--- src/rtl/shreg_fifo_ctrl.sv ---
// shreg_fifo_ctrl: valid/ready elastic buffer built on an addressable shift register plus output register.
// Optional empty-buffer bypass enabled by defining SHREG_FIFO_BYPASS_EN.
module shreg_fifo_ctrl #(
  parameter int Width = 8,
  parameter int Depth = 16
) (
  input  logic                         clk_i,
  input  logic                         rst_i,
  input  logic                         flush_i,
  input  logic                         s_valid_i,
  output logic                         s_ready_o,
  input  logic [Width-1:0]             s_data_i,
  output logic                         m_valid_o,
  input  logic                         m_ready_i,
  output logic [Width-1:0]             m_data_o,
  output logic [$clog2(Depth+2)-1:0]   count_o
);
  localparam int CW = $clog2(Depth+1);
  localparam int OW = $clog2(Depth+2);
  localparam int AW = $clog2(Depth);
  logic [Width-1:0] mem [Depth];
  logic [CW-1:0] cnt;
  logic [AW-1:0] addr;
  logic push, out_free, pop_srl, bypass, push_srl;
  always_comb begin
    s_ready_o = !rst_i && cnt != CW'(Depth);
    push = s_valid_i && s_ready_o;
    out_free = !m_valid_o || m_ready_i;
    pop_srl = cnt != '0 && out_free;
`ifdef SHREG_FIFO_BYPASS_EN
    bypass = push && cnt == '0 && out_free;
`else
    bypass = 1'b0;
`endif
    push_srl = push && !bypass;
    addr = cnt == '0 ? '0 : AW'(cnt - CW'(1));
    count_o = OW'(cnt) + OW'(m_valid_o);
  end
  // Storage is never reset; newest word enters at address 0, oldest sits at cnt-1.
  always_ff @(posedge clk_i) begin
    if (push_srl) begin
      mem[0] <= s_data_i;
      for (int i = 1; i < Depth; i++) mem[i] <= mem[i-1];
    end
  end
  always_ff @(posedge clk_i) begin
    if (rst_i || flush_i) cnt <= '0;
    else if (push_srl && !pop_srl) cnt <= cnt + CW'(1);
    else if (pop_srl && !push_srl) cnt <= cnt - CW'(1);
  end
  always_ff @(posedge clk_i) begin
    if (rst_i) begin
      m_valid_o <= 1'b0;
      m_data_o <= '0;
    end else if (flush_i) m_valid_o <= 1'b0;
    else if (pop_srl) begin
      m_valid_o <= 1'b1;
      m_data_o <= mem[addr];
    end else if (bypass) begin
      m_valid_o <= 1'b1;
      m_data_o <= s_data_i;
    end else if (m_ready_i) m_valid_o <= 1'b0;
  end
endmodule

--- config.mk ---
export PLATFORM = ihp-sg13g2
export DESIGN_NAME = shreg_fifo_ctrl
export DESIGN_NICKNAME = d
export VERILOG_FILES = /design/src/rtl/shreg_fifo_ctrl.sv
export SDC_FILE = /design/constraint.sdc
export NUM_CORES = 1
export LEC_CHECK = 0
export BUFFER_PORTS_ARGS = -buffer_cell sg13g2_buf_2
export CAP_MARGIN = 0
export CELL_PAD_IN_SITES_DETAIL_PLACEMENT = 0
export CELL_PAD_IN_SITES_GLOBAL_PLACEMENT = 1
export CORE_ASPECT_RATIO = 0.9
export CORE_MARGIN = 35
export CORE_UTILIZATION = 56
export DETAILED_ROUTE_END_ITERATION = 6
export PLACE_DENSITY_LB_ADDON = 0.1
export SYNTH_ARGS = -nofsm -noshare
export SYNTH_HDL_FRONTEND = slang
export SYNTH_SLANG_ARGS = --single-unit
--- constraint.sdc ---
create_clock -name clk_i -period 2.6 [get_ports clk_i]
set_clock_uncertainty 0.15 [all_clocks]
set_input_delay 0.26 -clock clk_i [delete_from_list [all_inputs] [get_ports clk_i]]
set_output_delay 0.26 -clock clk_i [all_outputs]
set_load 0.005 [all_outputs]
Word-level counts from Yosys, hierarchy flattened

Memory sizes are Yosys's and may differ from the RTL's. A register that Yosys moved wholly into a read port is not among the register bits.
Index checks and enable logic that the tools add are counted.

Register bits: 6
Bits in writable memories: 128
Input port bits: 13
Output and inout bits: 15
Memories: 1

$add $sub $neg: 3
Eq/ne operators: 1
Muxes and demuxes: 7
Bitwise gates (word level): 1
Reductions and logical operators: 17

Memories:

| memory | depth | bits a word | read ports | clocked after Yosys merged registers in | wr ports | RTL line | RTL |
|---|---|---|---|---|---|---|---|
| mem    | 16    | 8           | 16         | 1                                       | 16       | 21       | `logic [Width-1:0] mem [Depth];` |

Operators by type and width:

| operator                                                           | count |
|---|---|
| 5-bit two-way mux                                                  | 2 |
| 5-bit by 1-bit adder with 5-bit output                             | 1 |
| 5-bit by 1-bit adder with 5-bit output, second input constant      | 1 |
| 1-bit logical AND                                                  | 5 |
| 5-bit logical NOT                                                  | 1 |
| 5-bit inequality test, second input constant                       | 1 |
| 5-bit nonzero test                                                 | 1 |
| 5-bit by 1-bit subtractor with 5-bit output, second input constant | 1 |
| 1-bit logical NOT                                                  | 4 |
| 1-bit two-way mux                                                  | 4 |
| 4-bit two-way mux                                                  | 1 |
| 2-bit nonzero test                                                 | 2 |
| 1-bit logical OR                                                   | 2 |
| 2-bit AND reduction                                                | 1 |
| 2-bit OR reduction                                                 | 1 |
| 1-bit NOT                                                          | 1 |

Logic depth before layout (Yosys ltp)

Gate-level depths: netlist (run 1).

Word-level depth: 7
Depth in mapped cells: 10

Worst setup path after synthesis (run 1)

Ideal clock, no wire load.

Path type: register -> register
From: register cnt[1]
To: register cnt[2]
Setup time: 0.121 ns
Arrival: 1.140 ns
Data required time: 2.329 ns
Path slack: 1.189 ns
Cell stages (with the launch flop): 9
Buffers on the path: 2
Clock period less this slack: 1.411 ns
Cells stage by stage: dfrbpq_1 -> buf_16 -> buf_16 -> or4_1 -> o21ai_1 -> and3_2 -> a22oi_1 -> xor2_1 -> nor2_1

Cells in the longest elaborated chain, start to end: 6

RTL lines:

| what                                                                                                | RTL line | RTL |
|---|---|---|
| from (decl)                                                                                         | 22       | `logic [CW-1:0] cnt;` |
| from (signal assigned)                                                                              | 48       | `else if (push_srl && !pop_srl) cnt <= cnt + CW'(1);` |
| from (signal assigned)                                                                              | 49       | `else if (pop_srl && !push_srl) cnt <= cnt - CW'(1);` |
| parallel branches: the longest is 6 deep, another holds 5-bit by 1-bit subtractor with 5-bit output | -        |  |

Several ways; the timed one is not identified. The select of a mux whose other input is x is not followed.
A chain may end at the register's enable or synchronous reset.

Worst setup path in the final report (run 1)

From: register cnt[1]
To: output count_o[4]

Cells in the longest elaborated chain, start to end: 1

RTL lines:

| what                                   | RTL line | RTL |
|---|---|---|
| 5-bit by 1-bit adder with 5-bit output | 37       | `count_o = OW'(cnt) + OW'(m_valid_o);` |
| to (decl)                              | 16       | `output logic [$clog2(Depth+2)-1:0] count_o` |

No other way between the ends.

==> impl_metrics.json, run 1 <==
{
  "status": "complete, but fails checks",
  "failed_checks": "max-fanout violations",
  "final-seq-area_um2": 6956,
  "post_route_clock_period_utilization_pct": 83.29,
  "placeableCoreArea_um2": 23440,
  "power.static_leakage_nw": 560.7,
  "fanout_violations": 1,
  "synth_comb_area_leader": "multiplexers",
  "grt_overflow": 0,
  "post_dp_cell_area_um2": 14460,
  "design.die.area_um2": 50770,
  "post_synth_xor_area_fraction_pct": 1.183,
  "yosys.cell_types.count": 36,
  "taps": 0,
  "drt_iter0_drc": 305,
  "finalCriticalPeriod_ps": 2166,
  "cts.reportedPaths.clkPinSlew_ps": 20,
  "grt_util_all_layers_pct": 6.486,
  "synth.top_cells.by_area": "dfrbpq_1, mux2_1, buf_8",
  "vdd_drop_max_v": 0.01006,
  "wl_metal3_um": 10890,
  "post-cts-setup-buffers": 0,
  "synth_compound_gate_area_share_pct": 8.880,
  "multi_input_area_um2": 5636,
  "portBuffers": 27,
  "post-synth-top-area-fraction_pct": 51.53,
  "share_of_layout_cells_above_drive_strength_1_pct": 9.378,
  "drtAntennaViolNets": 0,
  "io_pins": 28,
  "synth.ff_latch_count": 142,
  "critical_path_required_ps": 2190,
  "achievable-frequency_mhz": 461.8,
  "final.setup.tns_ps": 0,
  "clock-sinks": 142,
  "routabilityCongestion": 0.4826,
  "timing.hold.worst.class": "primary input to register",
  "cts_max_path_buffers": 3,
  "number_of_maximum_capacitance_constraint_violations": 0,
  "routed-via-count": 5488,
  "post-route-util_pct": 69.17,
  "layout.cell_area.non_filler_um2": 16220,
  "worstSetupEndpointType": "output pin",
  "dp_hpwl_um": 18660,
  "master_cell_of_the_clock_root_buffer": "buf_8",
  "critPathLaunchType": "register",
  "wl_metal4_um": 695,
  "yosys-mux-area-fraction_pct": 19.36,
  "whs_path_depth": 5,
  "max_slew.worst_pin.slew_ps": 686.2,
  "finish.net_count": 918,
  "n_fill_cell": 1078,
  "post_synth_and_or_nand_nor_area_fraction_pct": 12.33,
  "grt_setup_unrepaired": "no",
  "tritoncts_clock_tree": "built",
  "vertical_extent_of_the_die_um": 217.3,
  "antenna_found_initial": 0,
  "rel_slew_slack_pct": 72.63,
  "antennaDiodeCount": 0,
  "yosysWarnings": 1,
  "wl_um": 24910,
  "final_max_slew_viol_count": 0,
  "syn_area_per_cell_um2": 20.36,
  "synth_instances": 663,
  "number_of_global_route_vias_before_repair": 5682,
  "area.growth.synth_to_final_pct": 20.12,
  "drtPass1Iterations": 4,
  "netlist.top_cell.by_area": "dfrbpq_1",
  "worstSetupPathType": "register to output pin",
  "timing.critical_path.fanout_max": 8,
  "synth_commonest_cells": "mux2_1, dfrbpq_1, nand2b_1, o21ai_1, nand2_1",
  "post_synth_instance_area_um2": 13500,
  "power_density_nw_per_um2": 615.9,
  "routed_via_density": 5.985,
  "floorplan.initialDensity_pct": 57.59,
  "grt_first_pass_wirelength_um": 38750,
  "postCtsHoldBufs": 10,
  "finalHoldViolations": 0,
  "clock_latency_reported_for_the_late_side_of_the_worst_skew_pair_ps": 380,
  "report.power.total_mw": 9.987,
  "drc": 0,
  "row_count": 38,
  "seq_area_frac_synth_pct": 51.53,
  "die_w_um": 233.7,
  "leading_register_cell_type_out_of_synthesis": "dfrbpq_1",
  "pin_count_of_the_biggest_net_entering_global_routing": 17,
  "resized_gates_after_cts": 0,
  "h-tree-depth": 5,
  "timing.critical_path.arrival_ps": 1760,
  "count_of_final_setup_violators": 0,
  "wire_per_inst_um": 27.16,
  "tritoncts.num_buffers": 49,
  "yosysMostFrequentCell": "mux2_1",
  "wl_metal2_um": 13330,
  "reg2reg_depth": 7
}
cells in the final DEF (no fill, tap or decap), types with 11 or more instances in the layout:
cell and n:
buf_1 65, nand2_1 35, a21oi_1 31, a221oi_1 21, a22oi_1 18, nand2b_1 36, tiehi 142, buf_16 16
nor2_1 21, nand3_1 18, o21ai_1 36, mux2_1 144, buf_8 33, buf_2 29, dfrbpq_1 142, inv_1 32
nor3_1 11, dlygate4sd3_1 11
stage by stage:
stage | cells | hold slack [ps] | worst slack, ps
2_1_floorplan | 804 | 121.8 | 1189
3_3_place_gp | 843 | 135.6 | 520.1
3_5_place_dp | 843 | 142.4 | 497.9
4_1_cts | 916 | 3.870 | 440.6
5_1_grt | 917 | 142.7 | 320.1
6_report | 917 | 137.4 | 434.4
flip-flops by register name, indices dropped and copies added, names as in the netlist:
name       flops
m_valid_o      1
mem          128
cnt            5
m_data_o       8
metal layers:
layer | global-route usage, % | part of all wire (%)
Metal2 | 15.89 | 54
Metal3 | 10.56 | 44
Metal4 | 0 | 2.8
Metal5 | 0 | 0
layout make-up:
class	instances	area share, %
sequential	142	42.90
multi-input combinational	447	34.75
clock buffer	49	9.276
tie	142	6.356
timing repair buffer	105	5.639
inverter	18	0.6042
clock inverter	14	0.4700
worst max-delay path: stages (launching register included):
cell and delay (ps):
dfrbpq_1 280, buf_1 190, buf_1 210, and2_1 220, and2_1 170, nand3_1 110, xnor2_1 120, buf_2 100
logic make-up (layout without fill, tap and decap cells):
kind of cell              Yosys count  after routing
AOI/OAI and AO/OA                 113            113
xor gates and xnor gates           11             11
buffers and inverters              73            186
DFF                               142            142
muxes                             144            144
other                               1            142
and+or+nand+nor                   179            179
where the power goes:
part	switching (mW)	internal [mW]
registers	0.537	4.26
logic	1.29	1.28
clock network	0.780	1.84
total	2.61	7.38
final timing paths:
path | end | start | slack, ps
setup reg to reg | m_data_o[2] | cnt[0] | 530
hold reg to reg | mem[1][6] | mem[1][6] | 150
setup / recovery | count_o[4] | cnt[1] | 430
hold / removal | cnt[3] | s_valid_i | 140
Note: power is estimated with default switching activity, not from simulation.
==> run 2, diff against run 1 <==
Settings changed: CORE_UTILIZATION 56 to 47.
Clock period 2.6 ns to 1.98 ns, I/O delays scaled along.
==> run 2 against run 1 <==
The flow still finishes with violations (max-fanout violations). Die area grew 13%. Clock power grew 32%. Core utilization shrank 9.6 points. First-iteration DRC count shrank 10%. Largest power group unchanged. Highest routed layer is now Metal5.
==> impl_metrics.json, run 2 (synthesized netlist as in run 1, its figures left out) <==
{
  "status": "complete, but fails checks",
  "failed_checks": "max-fanout violations",
  "placeableCoreArea_um2": 27670,
  "routed-via-count": 5501,
  "drt_iter0_drc": 273,
  "share_comb_of_total_power_pct": 26.6,
  "io_pins": 28,
  "registers.top_by_ff_count": "mem",
  "layout.cells.most_common": "mux2_1",
  "worstSetupPathType": "register to output pin",
  "timing.critical_path.buf_inv": 4,
  "taps": 0,
  "whs_path_depth": 5,
  "largestRegisters": "mem (128), m_data_o (8), cnt (5)",
  "min-delay-start": "s_valid_i",
  "power.static_leakage_nw": 807.5,
  "n_fill_cell": 1435,
  "wl_metal2_um": 13850,
  "rr_endpoint": "m_data_o[7]",
  "floorplan.initialDensity_pct": 48.78,
  "wire_per_inst_um": 27.47,
  "pin_count_of_the_biggest_net_entering_global_routing": 17,
  "worstSetupEndpointType": "output pin",
  "drtAntennaViolNets": 0,
  "h-tree-depth": 5,
  "master_cell_of_the_clock_root_buffer": "buf_8",
  "top_layer_used": "Metal5",
  "post-cts-setup-buffers": 0,
  "drtPass1Iterations": 4,
  "routabilityCongestion": 0.4693,
  "critPathLaunchType": "register",
  "drc": 0,
  "post-route-util_pct": 59.61,
  "cp_slowest_stage_delay_ps": 180,
  "final_max_slew_viol_count": 0,
  "path_cells": "buf_2, buf_4, and2_1, buf_4, and2_2, nand3_1, xnor2_1, buf_2",
  "reg2reg_depth": 8,
  "clock-sinks": 142,
  "design.die.area_um2": 57380,
  "vdd_drop_max_v": 0.01675,
  "cts.reportedPaths.clkPinSlew_ps": 30,
  "timing.critical_path.fanout_max": 8,
  "finalCriticalPeriod_ps": 1875,
  "clock_latency_reported_for_the_late_side_of_the_worst_skew_pair_ps": 370,
  "commonest_cells_after_routing_fill_and_taps_aside": "mux2_1, dfrbpq_1, tiehi, buf_1, buf_2",
  "rel_slew_slack_pct": 84.96,
  "hold_ws_ps": 99.14,
  "tritoncts.num_buffers": 49,
  "die_w_um": 248.6,
  "power_share_of_the_sequential_group_pct": 47.3,
  "routed_via_density": 5.858,
  "critical_path_required_ps": 1630,
  "timing.critical_path.arrival_ps": 1530,
  "worstHoldEndpoint": "cnt[0]",
  "grt_overflow": 0,
  "power_density_nw_per_um2": 804.0,
  "grt_first_pass_wirelength_um": 40150,
  "switching_power_mw": 3.493,
  "timing.rr.start": "cnt[4]",
  "worst_reg2reg_setup_slack_ps": 140,
  "switching_share_pct": 26.34,
  "number_of_global_route_vias_before_repair": 5812,
  "finish.net_count": 940,
  "wl_um": 25790,
  "largest_reg_flops": 128,
  "number_of_maximum_capacitance_constraint_violations": 0,
  "wl_metal4_um": 460,
  "dp_hpwl_um": 19540,
  "antennaDiodeCount": 0,
  "count_of_final_setup_violators": 0,
  "share_of_layout_cells_above_drive_strength_1_pct": 11.82,
  "row_count": 41,
  "power.share.clock_pct": 26.2,
  "wl_metal3_um": 11460,
  "crit_slowest_cell": "dfrbpq_1",
  "tritoncts_clock_tree": "built",
  "fanout_violations": 1,
  "timing.hold.worst.class": "primary input to register",
  "multi_input_area_um2": 5648,
  "critPathTopFamily": "buffers and inverters",
  "portBuffers": 27,
  "final-seq-area_um2": 6956,
  "grt_util_all_layers_pct": 5.969,
  "area.growth.synth_to_final_pct": 22.19,
  "post_route_clock_period_utilization_pct": 94.71,
  "max_slew.worst_pin.slew_ps": 377.1,
  "achievable-frequency_mhz": 533.3,
  "cts_max_path_buffers": 3,
  "finalHoldViolations": 0,
  "vertical_extent_of_the_die_um": 230.8,
  "p_int_mw": 9.768,
  "antenna_found_initial": 0
}
==> run 2: cell types whose count changed in the layout (fill, tap and decap cells not counted), sizes merged <==
| cell | before | now |
|---|---|---|
| buf | 143 | 165 |
==> run 2: area by class of cell <==
| class | count | share of cell area (%) |
|---|---|---|
| flip-flops and latches | 142 | 42.17 |
| inverters | 18 | 0.5940 |
| repair buffers | 127 | 7.161 |
| clock buffers | 49 | 9.119 |
| clock inverters | 14 | 0.4620 |
| tie cells | 142 | 6.248 |
| multi-input cells | 447 | 34.24 |
==> run 2: timing repair <==
item                                   4_1_cts  5_1_grt
hold buffers                                11        0
gates resized for setup                      2        6
endpoints found under the hold margin       18        0
setup endpoints to repair                    2        4
==> run 2: worst min-delay path: stages <==
cell	delay, ps
buf_2	80
nand2_1	90
buf_8	110
xnor2_1	80
nor2_1	40
==> run 2: how the worst max path moves through the flow <==
stage                     slack [ps]     endpoint  cells after the start  startpoint
after global routing              -6   count_o[4]                      8      cnt[1]
after global placement            80  m_data_o[0]                      7      cnt[1]
after CTS                          5   count_o[4]                      8      cnt[1]
after detailed placement         110  m_data_o[0]                      7      cnt[3]
final                            100   count_o[4]                      8      cnt[0]
after floorplan                  570       cnt[2]                      8      cnt[1]
==> run 2: per-stage QoR <==
stage	power, mW	std cells	worst slack, ps	setup TNS (ps)	cell area, um2
after detailed placement	9.777	865	113.7	0	14700
after CTS	13.30	939	4.907	0	16460
after global routing	13.92	939	-5.517	-5.517	16490
after global placement	9.714	865	80.64	0	14700
after floorplan	8.807	804	569.0	0	14520
final	13.26	939	104.8	0	16490
==> run 2: power groups by stage <==
stage	clock network [mW]	logic, mW	registers (mW)
2_1_floorplan	0	2.80	6.00
3_3_place_gp	0	3.42	6.29
3_5_place_dp	0	3.46	6.32
4_1_cts	3.51	3.51	6.29
5_1_grt	3.65	3.87	6.40
6_report	3.47	3.52	6.27
==> run 2: routing by layer <==
metal | global-route usage, % | up-vias
Metal1 | - | 2887
Metal2 | 14.38 | 2509
Metal3 | 9.854 | 101
Metal4 | 0.05865 | 4
Metal5 | 0 | -
==> run 3, diff against run 2 <==
Settings changed: SETUP_SLACK_MARGIN set to 0.2.
==> run 3 against run 2 <==
The run still ends with max-fanout violations unresolved. Hold slack better by 2.4 ps. Register-to-register slack better by 120 ps. Core utilization up 0.77 points. Via count up 1.3%. Maximum frequency up 8.8%. Non-clock buffer count up 14. Wire length up 0.62%. Global-route usage about the same. Highest routed layer unchanged.
==> impl_metrics.json, run 3 (synthesized netlist as in run 1, its figures left out) <==
{
  "status": "complete, but fails checks",
  "failed_checks": "max-fanout violations",
  "power_density_nw_per_um2": 802.8,
  "largest_reg_flops": 128,
  "clock_latency_reported_for_the_late_side_of_the_worst_skew_pair_ps": 370,
  "critical_path_required_ps": 1630,
  "dp_hpwl_um": 19540,
  "cp_slowest_stage_delay_ps": 200,
  "count_of_final_setup_violators": 0,
  "portBuffers": 27,
  "tritoncts.num_buffers": 49,
  "finalHoldViolations": 0,
  "min-delay-start": "s_valid_i",
  "routed-via-count": 5572,
  "max_slew.worst_pin.slew_ps": 306.5,
  "share_of_layout_cells_above_drive_strength_1_pct": 13.85,
  "design.die.area_um2": 57380,
  "master_cell_of_the_clock_root_buffer": "buf_8",
  "wire_per_inst_um": 27.23,
  "layout.cells.most_common": "mux2_1",
  "grt_overflow": 0,
  "placement.setup.worst_slack_ps": 113.7,
  "timing.critical_path.arrival_ps": 1380,
  "achievable-frequency_mhz": 580.1,
  "largestRegisters": "mem (128), m_data_o (8), cnt (5)",
  "post_route_clock_period_utilization_pct": 87.07,
  "routabilityCongestion": 0.4693,
  "grt_setup_unrepaired": "yes",
  "taps": 0,
  "reg2reg_depth": 8,
  "vdd_drop_max_v": 0.01756,
  "vertical_extent_of_the_die_um": 230.8,
  "number_of_maximum_capacitance_constraint_violations": 0,
  "number_of_global_route_vias_before_repair": 5801,
  "area.growth.synth_to_final_pct": 23.78,
  "registers.top_by_ff_count": "mem",
  "finalWorstSetupSlack_ps": 256.0,
  "pin_count_of_the_biggest_net_entering_global_routing": 17,
  "floorplan.initialDensity_pct": 48.78,
  "wl_metal4_um": 683,
  "crit_slowest_cell": "dfrbpq_1",
  "worstSetupPathType": "register to output pin",
  "io_pins": 28,
  "antennaDiodeCount": 0,
  "commonest_cells_after_routing_fill_and_taps_aside": "mux2_1, tiehi, dfrbpq_1, buf_1, buf_2",
  "grt_util_all_layers_pct": 5.981,
  "final_max_slew_viol_count": 0,
  "die_w_um": 248.6,
  "critical-path-top-cell-by-count": "buf_8",
  "drt_iter0_drc": 238,
  "worst_reg2reg_setup_slack_ps": 260,
  "wl_metal3_um": 11480,
  "rr_endpoint": "m_data_o[4]",
  "finalCriticalPeriod_ps": 1724,
  "rel_slew_slack_pct": 87.78,
  "timing.critical_path.fanout_max": 7,
  "grt_first_pass_wirelength_um": 40260,
  "finish.net_count": 954,
  "wl_metal2_um": 13770,
  "antenna_found_initial": 0,
  "tritoncts_clock_tree": "built",
  "worstHoldEndpoint": "cnt[0]",
  "timing.hold.worst.class": "primary input to register",
  "h-tree-depth": 5,
  "wl_um": 25950,
  "path_cells": "buf_8, buf_8, and2_2, buf_8, and2_2, nand3_1, xnor2_1, buf_2",
  "drc": 0,
  "cts.reportedPaths.clkPinSlew_ps": 30,
  "placeableCoreArea_um2": 27670,
  "cts_max_path_buffers": 3,
  "worstSetupEndpointType": "output pin",
  "row_count": 41,
  "critPathLaunchType": "register",
  "fanout_violations": 1,
  "final.setup.tns_ps": 0,
  "clock-sinks": 142,
  "drtPass1Iterations": 5,
  "power.static_leakage_nw": 799.3,
  "routed_via_density": 5.847,
  "drtAntennaViolNets": 0,
  "whs_path_depth": 5,
  "timing.rr.start": "cnt[3]"
}
[run 3: cell types whose count changed in the layout (fill, tap and decap cells not counted)]
cell	previous run	this run
nor4_2	3	4
and2_1	7	6
and2_2	1	2
or2_1	5	4
nand2b_1	36	35
buf_2	45	58
nor4_1	9	8
dfrbpq_2	0	1
buf_4	4	2
dfrbpq_1	142	141
or2_2	0	1
buf_1	64	62
buf_8	36	41
nand2b_2	0	1
[run 3: power by group]
part	switching (mW)	total, mW	internal [mW]
clock network	1.06	3.47	2.41
registers	0.680	6.27	5.59
logic	1.79	3.67	1.88
[run 3: metrics by stage]
stage / hold WS (ps) / cells / total power, mW / utilization, % / instance area (um2)
floorplan: 121.8 / 804 / 8.807 / - / 14520
global placement: 143.2 / 865 / 9.714 / 53.12 / 14700
detailed placement: 141.0 / 865 / 9.777 / 53.12 / 14700
CTS: 74.82 / 939 / 13.33 / 59.72 / 16530
global route: 98.79 / 953 / 14.07 / 60.38 / 16710
finish: 101.6 / 953 / 13.41 / 60.38 / 16710
[run 3: layer usage]
metal / part of all wire [%] / vias up / track usage [%]
Metal2: 53 / 2539 / 14.46
Metal3: 44 / 111 / 9.830
Metal1: - / 2920 / -
Metal5: 0.058 / - / 0
Metal4: 2.6 / 2 / 0.05865
[run 3: cell type report]
type | count | area (um2)
timing repair buffer | 141 | 1374
inverter | 18 | 97.98
clock inverter | 14 | 76.20
sequential | 142 | 6958
clock buffer | 49 | 1504
multi-input combinational | 447 | 5668
tie | 142 | 1031
fill | 1419 | 10960
[run 3: worst max path at each step]
stage                     startpoint           to  cells past startpoint
after CTS                     cnt[1]   count_o[4]                      8
final                         cnt[0]   count_o[4]                      8
after floorplan               cnt[1]       cnt[2]                      8
after global placement        cnt[1]  m_data_o[0]                      7
after global routing          cnt[1]  m_data_o[6]                      9
after detailed placement      cnt[3]  m_data_o[0]                      7
[run 3: critical path: cells and delay by family (launching register included)]
family                 cells  cell delay (ps)
buffers and inverters      4              350
AND/OR/NAND/NOR            3              330
flip-flops                 1              200
XOR/XNOR                   1              110
[run 3: what timing repair did]
item / CTS / global route
pin swaps: 0 / 6
setup buffers: 0 / 14
hold endpoints to repair: 18 / 0
resized for setup: 17 / 16
hold buffers: 11 / 0
endpoints found under the setup margin: 10 / 61
